**src/rtl/spi_pkg.sv**
```systemverilog
// Shared types and constants for the SPI serial-clock generator.
// FSM encoding, SPI mode codes and default widths.
package spi_pkg;

  typedef enum logic [1:0] {
    IDLE   = 2'd0,
    ACTIVE = 2'd1,
    HOLD   = 2'd2
  } state_e;

  // {cpol, cpha}
  localparam logic [1:0] MODE0 = 2'b00;
  localparam logic [1:0] MODE1 = 2'b01;
  localparam logic [1:0] MODE2 = 2'b10;
  localparam logic [1:0] MODE3 = 2'b11;

  localparam int DIV_W_DEF = 8;
  localparam int LEN_W_DEF = 6;

  // Modes 0 and 2 sample on the leading edge, modes 1 and 3 shift on it.
  function automatic logic samp_lead(input logic [1:0] mode);
    return (mode == MODE0) || (mode == MODE2);
  endfunction

endpackage

```
**src/rtl/spi_half_period_cnt.sv**
```systemverilog
// Half-period counter: counts 0..term_i, pulses wrap_o on the terminal
// count and restarts from zero. Shared by the clocking and hold phases.
module spi_half_period_cnt #(
  parameter int DIV_W = 8
) (
  input  logic             clk_i,
  input  logic             rst_ni,
  input  logic             clr_i,
  input  logic             en_i,
  input  logic [DIV_W-1:0] term_i,
  output logic             wrap_o
);

  logic [DIV_W-1:0] cnt_q, cnt_d;

  assign wrap_o = en_i && (cnt_q == term_i);

  // Next count: clear wins, otherwise advance or wrap when enabled.
  always_comb begin
    cnt_d = cnt_q;
    if (clr_i) begin
      cnt_d = '0;
    end else if (en_i) begin
      cnt_d = wrap_o ? '0 : cnt_q + 1'b1;
    end
  end

  // Counter register.
  always_ff @(posedge clk_i or negedge rst_ni) begin
    if (!rst_ni) cnt_q <= '0;
    else         cnt_q <= cnt_d;
  end

endmodule

```
**src/rtl/spi_clk_gen.sv**
```systemverilog
// SPI master serial-clock generator with divider, CPOL/CPHA modes,
// frame-length edge counting and chip-select abort.
module spi_clk_gen
  import spi_pkg::*;
#(
  parameter int DIV_W = DIV_W_DEF,
  parameter int LEN_W = LEN_W_DEF
) (
  input  logic             m_clk,
  input  logic             nrst,
  input  logic             spi_cs,
  input  logic             start,
  input  logic [DIV_W-1:0] div,
  input  logic [LEN_W-1:0] frame_len,
  input  logic             cpol,
  input  logic             cpha,
  output logic             spi_clk,
  output logic             sample_stb,
  output logic             shift_stb,
  output logic             busy,
  output logic             done
);

  state_e           state_q, state_d;
  logic [DIV_W-1:0] div_l_q, div_l_d;
  logic [LEN_W-1:0] len_l_q, len_l_d;
  logic             cpol_l_q, cpol_l_d;
  logic             cpha_l_q, cpha_l_d;
  logic [LEN_W:0]   edge_q, edge_d;
  logic             clk_q, clk_d;
  logic             smp_q, smp_d;
  logic             shf_q, shf_d;
  logic             done_q, done_d;
  logic             settle_q, settle_d;
  logic             cnt_clr, cnt_en, wrap;

  spi_half_period_cnt #(
    .DIV_W (DIV_W)
  ) u_hp_cnt (
    .clk_i  (m_clk),
    .rst_ni (nrst),
    .clr_i  (cnt_clr),
    .en_i   (cnt_en),
    .term_i (div_l_q),
    .wrap_o (wrap)
  );

  // Next-state, edge generation and strobe decode.
  always_comb begin
    state_d  = state_q;
    div_l_d  = div_l_q;
    len_l_d  = len_l_q;
    cpol_l_d = cpol_l_q;
    cpha_l_d = cpha_l_q;
    edge_d   = edge_q;
    clk_d    = clk_q;
    smp_d    = 1'b0;
    shf_d    = 1'b0;
    done_d   = 1'b0;
    settle_d = 1'b0;
    cnt_clr  = 1'b0;
    cnt_en   = 1'b0;
    unique case (state_q)
      IDLE: begin
        clk_d   = cpol;
        cnt_clr = 1'b1;
        if (start && !spi_cs) begin
          div_l_d  = div;
          len_l_d  = frame_len;
          cpol_l_d = cpol;
          cpha_l_d = cpha;
          edge_d   = '0;
          state_d  = ACTIVE;
        end
      end
      ACTIVE: begin
        if (spi_cs) begin
          state_d = IDLE;
          clk_d   = cpol;
          cnt_clr = 1'b1;
        end else begin
          cnt_en = 1'b1;
          if (wrap) begin
            if (len_l_q == '0) begin
              state_d  = HOLD;
              settle_d = 1'b1;
            end else begin
              edge_d = edge_q + 1'b1;
              clk_d  = ~clk_q;
              smp_d  = (edge_d[0] ==
                        samp_lead({cpol_l_q, cpha_l_q}));
              shf_d  = ~smp_d;
              if (edge_d == {len_l_q, 1'b0}) begin
                state_d  = HOLD;
                settle_d = 1'b1;
              end
            end
          end
        end
      end
      HOLD: begin
        if (spi_cs) begin
          state_d = IDLE;
          clk_d   = cpol;
          cnt_clr = 1'b1;
        end else begin
          // One settle cycle after the last edge, then a half-period.
          cnt_en = ~settle_q;
          if (wrap) begin
            state_d = IDLE;
            done_d  = 1'b1;
            clk_d   = cpol_l_q;
          end
        end
      end
      default: begin
        state_d = IDLE;
      end
    endcase
  end

  // State, latched frame parameters and registered outputs.
  always_ff @(posedge m_clk or negedge nrst) begin
    if (!nrst) begin
      state_q  <= IDLE;
      div_l_q  <= '0;
      len_l_q  <= '0;
      cpol_l_q <= 1'b0;
      cpha_l_q <= 1'b0;
      edge_q   <= '0;
      clk_q    <= 1'b0;
      smp_q    <= 1'b0;
      shf_q    <= 1'b0;
      done_q   <= 1'b0;
      settle_q <= 1'b0;
    end else begin
      state_q  <= state_d;
      div_l_q  <= div_l_d;
      len_l_q  <= len_l_d;
      cpol_l_q <= cpol_l_d;
      cpha_l_q <= cpha_l_d;
      edge_q   <= edge_d;
      clk_q    <= clk_d;
      smp_q    <= smp_d;
      shf_q    <= shf_d;
      done_q   <= done_d;
      settle_q <= settle_d;
    end
  end

  assign spi_clk    = clk_q;
  assign sample_stb = smp_q;
  assign shift_stb  = shf_q;
  assign done       = done_q;
  assign busy       = (state_q != IDLE);

endmodule
```
**config.mk**
```make
export PLATFORM = asap7
export DESIGN_NAME = spi_clk_gen
export DESIGN_NICKNAME = d
export VERILOG_FILES = /design/src/rtl/spi_pkg.sv /design/src/rtl/spi_half_period_cnt.sv /design/src/rtl/spi_clk_gen.sv
export SDC_FILE = /design/constraint.sdc
export NUM_CORES = 1
export LEC_CHECK = 0
export BUFFER_PORTS_ARGS = -buffer_cell BUFx2_ASAP7_75t_R
export CORE_MARGIN = 2.5
export CORE_UTILIZATION = 58
export CORNER = TC
export CTS_CLUSTER_DIAMETER = 10
export DETAILED_ROUTE_END_ITERATION = 7
export PLACE_DENSITY = 0.87
export SKIP_LAST_GASP = 1
export SYNTH_ARGS = -nofsm -noshare
export SYNTH_HDL_FRONTEND = slang
export SYNTH_SLANG_ARGS = --single-unit
```
**constraint.sdc**
```tcl
# times in ps, capacitances in fF
create_clock -name m_clk -period 520 [get_ports m_clk]
set_clock_uncertainty 5 [all_clocks]
set_input_delay 78 -clock m_clk [delete_from_list [all_inputs] [get_ports m_clk]]
set_output_delay 78 -clock m_clk [all_outputs]
set_load 1 [all_outputs]
```
==> PnR_summary.wiki <==
{| class="wikitable"
! Metric !! Value
|-
| Run status || finished, final reports clean
|-
| 1st-pass router iterations || 2
|-
| Fraction of power consumed by the clock network || 28.2%
|-
| Warnings from Yosys || 1
|-
| Max-capacitance violation count || 0
|-
| Number of standard-cell rows in the floorplan || 26
|-
| Clock sink total || 38
|-
| Total length of routed M4 wires || 61 um
|-
| Part of the Yosys area used for sequential elements || 45.40%
|-
| Total I/O pin count || 25
|-
| CP startpoint kind || flop
|-
| CTS root buf || BUFx2_ASAP7_75t_R
|-
| Max stage delay cell, worst path || DFFASRHQNx1_ASAP7_75t_R
|-
| Comb power frac || 26.8%
|-
| Least-Margin Pin Slew || 164.4 ps
|-
| Switching component of the power || 0.06357 mW
|-
| Area share of xor/xnor cells in the synthesized design || 11.81%
|-
| Post-synthesis simple-gate area fraction || 23.16%
|-
| Cells after synthesis || 211
|-
| Signed area change from the synthesized netlist to the final layout || 14.94%
|-
| Min-Delay Path Class || in -> reg
|-
| Hold-fix buffers, CTS || 0
|-
| Cell variety after synth || 31
|-
| Global Route Usage Sum || 4.262%
|-
| Total global routing overflow || 0
|-
| CTS max path bufs || 2
|-
| Kind of cell adding the most delay to the critical path || simple AND/OR/NAND/NOR gates
|-
| Number of antenna repair diodes || 0
|-
| Number of nets at the end of the flow || 290
|-
| Amount of wire on M3 after detailed routing || 248 um
|-
| Die Height || 12.40 um
|-
| Setup-failing EPs final || 0
|-
| Clock insertion delay at the later pin of the skew report || 54 ps
|-
| Number of buffer and inverter instances along the worst setup path || 1
|-
| Number of global-route vias before repair || 1785
|-
| Total area of multi-input combinational cells || 15.34 um^2
|-
| Number of clock buffers inserted by TritonCTS || 5
|-
| Die X-Extent || 12.40 um
|-
| Placeable core region || 51.55 um^2
|-
| Port-buffer cells || 24
|-
| Critical path class || reg -> reg
|-
| Critical path arrival || 377 ps
|-
| Internal power || 0.1261 mW
|-
| Starting utilization of the core area || 61.54%
|-
| Total of fill cells in the finished design || 280
|-
| Overall power consumption || 0.1897 mW
|-
| CP peak stage delay || 91 ps
|-
| Mapped cell area || 31.73 um^2
|-
| Worst Setup End Kind || flop
|-
| DR vias || 2029
|-
| Final count of pins violating max slew || 0
|-
| Power per standard cell area || 5202 nW/um^2
|-
| Global-route wire length before repair || 862 um
|-
| Leakage power figure || 23.46 nW
|-
| Power share of the sequential group || 45.0%
|-
| Cell-by-cell listing of the critical path || INVx2, AND3x2, AND4x1, OR2x2, NOR2x2, OR3x1
|-
| Synthesized-area fraction occupied by adder cells || 0%
|-
| Maximum resistive drop on vdd || 0.001180 V
|-
| Post-CTS clock slew at the launch and capture registers of the worst setup and hold paths || 35 ps
|-
| Cell taking the most area after synthesis || DFFASRHQNx1_ASAP7_75t_R
|-
| Max Clk Rate || 3028 MHz
|-
| Routed wirelength normalized by instance count || 1.625 um
|-
| Number of nets with antenna violations after detailed routing || 0
|-
| Maximum level of the CTS H-tree || 2
|-
| Max transition margin || 48.63%
|-
| DRC viols || 0
|-
| Final period util || 63.50%
|-
| First-iteration detailed-routing DRC count || 101
|-
| Routability Congestion || 0.5425
|-
| CTS tree || built
|-
| Post-cts resize count || 0
|-
| Fraction of layout cells with a size suffix above 1 || 28.41%
|-
| Data required, critical path || 566 ps
|-
| Crit Path Max Fanout || 9
|-
| Synthesized flop and latch total || 38
|-
| Syn_area_per_cell || 0.1504 um^2
|-
| Largest net degree at the start of global routing || 39
|-
| Final hold viol count || 0
|-
| Register area || 14.41 um^2
|-
| Unrepaired setup endpoints after global routing || no
|-
| Fraction of power spent switching nets || 33.51%
|-
| Dominant combinational cell family by area after synthesis || simple AND/OR/NAND/NOR gates
|-
| Area of the die || 153.6 um^2
|-
| Final HPWL from detailed placement || 412.4 um
|-
| Detailed-route wire length || 525 um
|-
| Setup TNS after final layout || 0 ps
|-
| Top cell type's share of synthesized area || 45.40%
|-
| Post-route M2 wirelength || 205 um
|-
| Top cells by area in the synthesized netlist || DFFASRHQNx1_ASAP7_75t_R (45%), AO21x1_ASAP7_75t_R (7.2%), XNOR2x2_ASAP7_75t_R (7.1%), NOR2x1_ASAP7_75t_R (5.0%), AND3x1_ASAP7_75t_R (3.0%)
|-
| Vias per cell || 6.282
|-
| Post-synthesis compound-gate area fraction || 13.37%
|-
| Shortest period the worst path allows || 330.2 ps
|-
| Post-CTS setup-driven buffer insertion count || 0
|}
worst paths after layout:
path / from / endpoint / slack [ps] / cells after the start
min in group asynchronous: nrst / done$_DFF_PN0_ / 44 / 1
setup reg to reg: state_q[0]$_DFFE_PN0P_ / edge_q[1]$_DFFE_PN0P_ / 190 / 6
setup / recovery: state_q[0]$_DFFE_PN0P_ / edge_q[1]$_DFFE_PN0P_ / 190 / 6
max in group asynchronous: nrst / u_hp_cnt.cnt_q[5]$_DFFE_PN0P_ / 428 / 1
hold / removal: cpha / cpha_l_q$_DFFE_PN0P_ / 34 / 2
hold reg to reg: spi_clk$_DFFE_PN0P_ / spi_clk$_DFFE_PN0P_ / 70 / 2
layout by cell type, fill, tap and decap left out, types with 5 or more instances in the layout:
cell	instances
DFFASRHQNx1_ASAP7_75t_R	38
BUFx2_ASAP7_75t_R	30
OR3x1_ASAP7_75t_R	7
AND2x2_ASAP7_75t_R	9
NAND2x1_ASAP7_75t_R	8
XOR2x2_ASAP7_75t_R	5
OAI21x1_ASAP7_75t_R	7
INVx1_ASAP7_75t_R	19
XNOR2x2_ASAP7_75t_R	14
NOR2x1_ASAP7_75t_R	18
AND3x1_ASAP7_75t_R	11
AO21x1_ASAP7_75t_R	26
AND4x1_ASAP7_75t_R	8
TIEHIx1_ASAP7_75t_R	38
layout make-up:
type,count,share of cell area (%)
Clock buffer,8,2.239
Tie cell,38,4.558
Timing Repair Buffer,25,5.038
Multi-Input combinational cell,142,42.06
Tap cell,52,4.158
Inverter,20,2.439
Sequential cell,38,39.50
per-stage QoR:
step | hold WS, ps | instance area, um^2 | cells | util [%] | setup WS, ps
floorplan | 51.84 | 33.34 | 248 | - | 218.7
global placement | 69.90 | 35.65 | 315 | 69.15 | 183.3
detailed placement | 72.65 | 35.65 | 315 | 69.15 | 180.5
CTS | 32.38 | 36.46 | 323 | 70.73 | 191.7
global route | 29.31 | 36.46 | 323 | 70.73 | 178.9
finish | 33.57 | 36.46 | 323 | 70.73 | 189.8
synth_stat cells:
cell,number
BUFx6f_ASAP7_75t_R,4
BUFx2_ASAP7_75t_R,4
OR4x1_ASAP7_75t_R,2
OR3x1_ASAP7_75t_R,7
AND5x1_ASAP7_75t_R,1
AND2x4_ASAP7_75t_R,1
XNOR2x1_ASAP7_75t_R,4
OAI21x1_ASAP7_75t_R,7
XOR2x2_ASAP7_75t_R,5
NOR3x1_ASAP7_75t_R,2
XNOR2x2_ASAP7_75t_R,14
AND2x2_ASAP7_75t_R,9
NOR2x2_ASAP7_75t_R,3
OA22x2_ASAP7_75t_R,1
AND3x2_ASAP7_75t_R,1
DFFASRHQNx1_ASAP7_75t_R,38
OA21x2_ASAP7_75t_R,3
TIEHIx1_ASAP7_75t_R,1
AND4x1_ASAP7_75t_R,8
INVx1_ASAP7_75t_R,19
OR5x1_ASAP7_75t_R,2
NAND2x1_ASAP7_75t_R,8
AND3x1_ASAP7_75t_R,11
OR2x2_ASAP7_75t_R,2
BUFx3_ASAP7_75t_R,2
OA211x2_ASAP7_75t_R,4
INVx2_ASAP7_75t_R,1
NAND3x1_ASAP7_75t_R,1
AOI21x1_ASAP7_75t_R,2
AO21x1_ASAP7_75t_R,26
NOR2x1_ASAP7_75t_R,18
power by group through the flow:
stage               clock, mW  combinational (mW)  sequential (mW)
finish                 0.0535              0.0509           0.0853
global route           0.0565              0.0534           0.0861
CTS                    0.0540              0.0509           0.0853
detailed placement          0              0.0507           0.0874
global placement            0              0.0495           0.0873
floorplan                   0              0.0509           0.0821
cells by family (layout without fill, tap and decap cells):
| family | count (synthesis) | count (layout) |
|---|---|---|
| AND/OR/NAND/NOR | 76 | 76 |
| flip-flops | 38 | 38 |
| buffers and inverters | 30 | 53 |
| other | 1 | 38 |
| XOR/XNOR | 23 | 23 |
| AO/OA/AOI/OAI | 43 | 43 |
routing by layer:
layer | part of all wire (%) | global-route usage (%) | up-vias
M7 | 0 | 0 | -
M6 | 0 | 0 | 0
M5 | 1.9 | 1.176 | 0
M4 | 12 | 1.991 | 12
M3 | 47 | 7.908 | 106
M2 | 39 | 9.804 | 1136
M1 | - | - | 775
sequential cells by signal (all words and copies together), names as in the netlist, 2 cells and up:
name            count
state_q             2
edge_q              7
u_hp_cnt.cnt_q      8
len_l_q             6
div_l_q             8
Power figures use the tool's default switching activity.
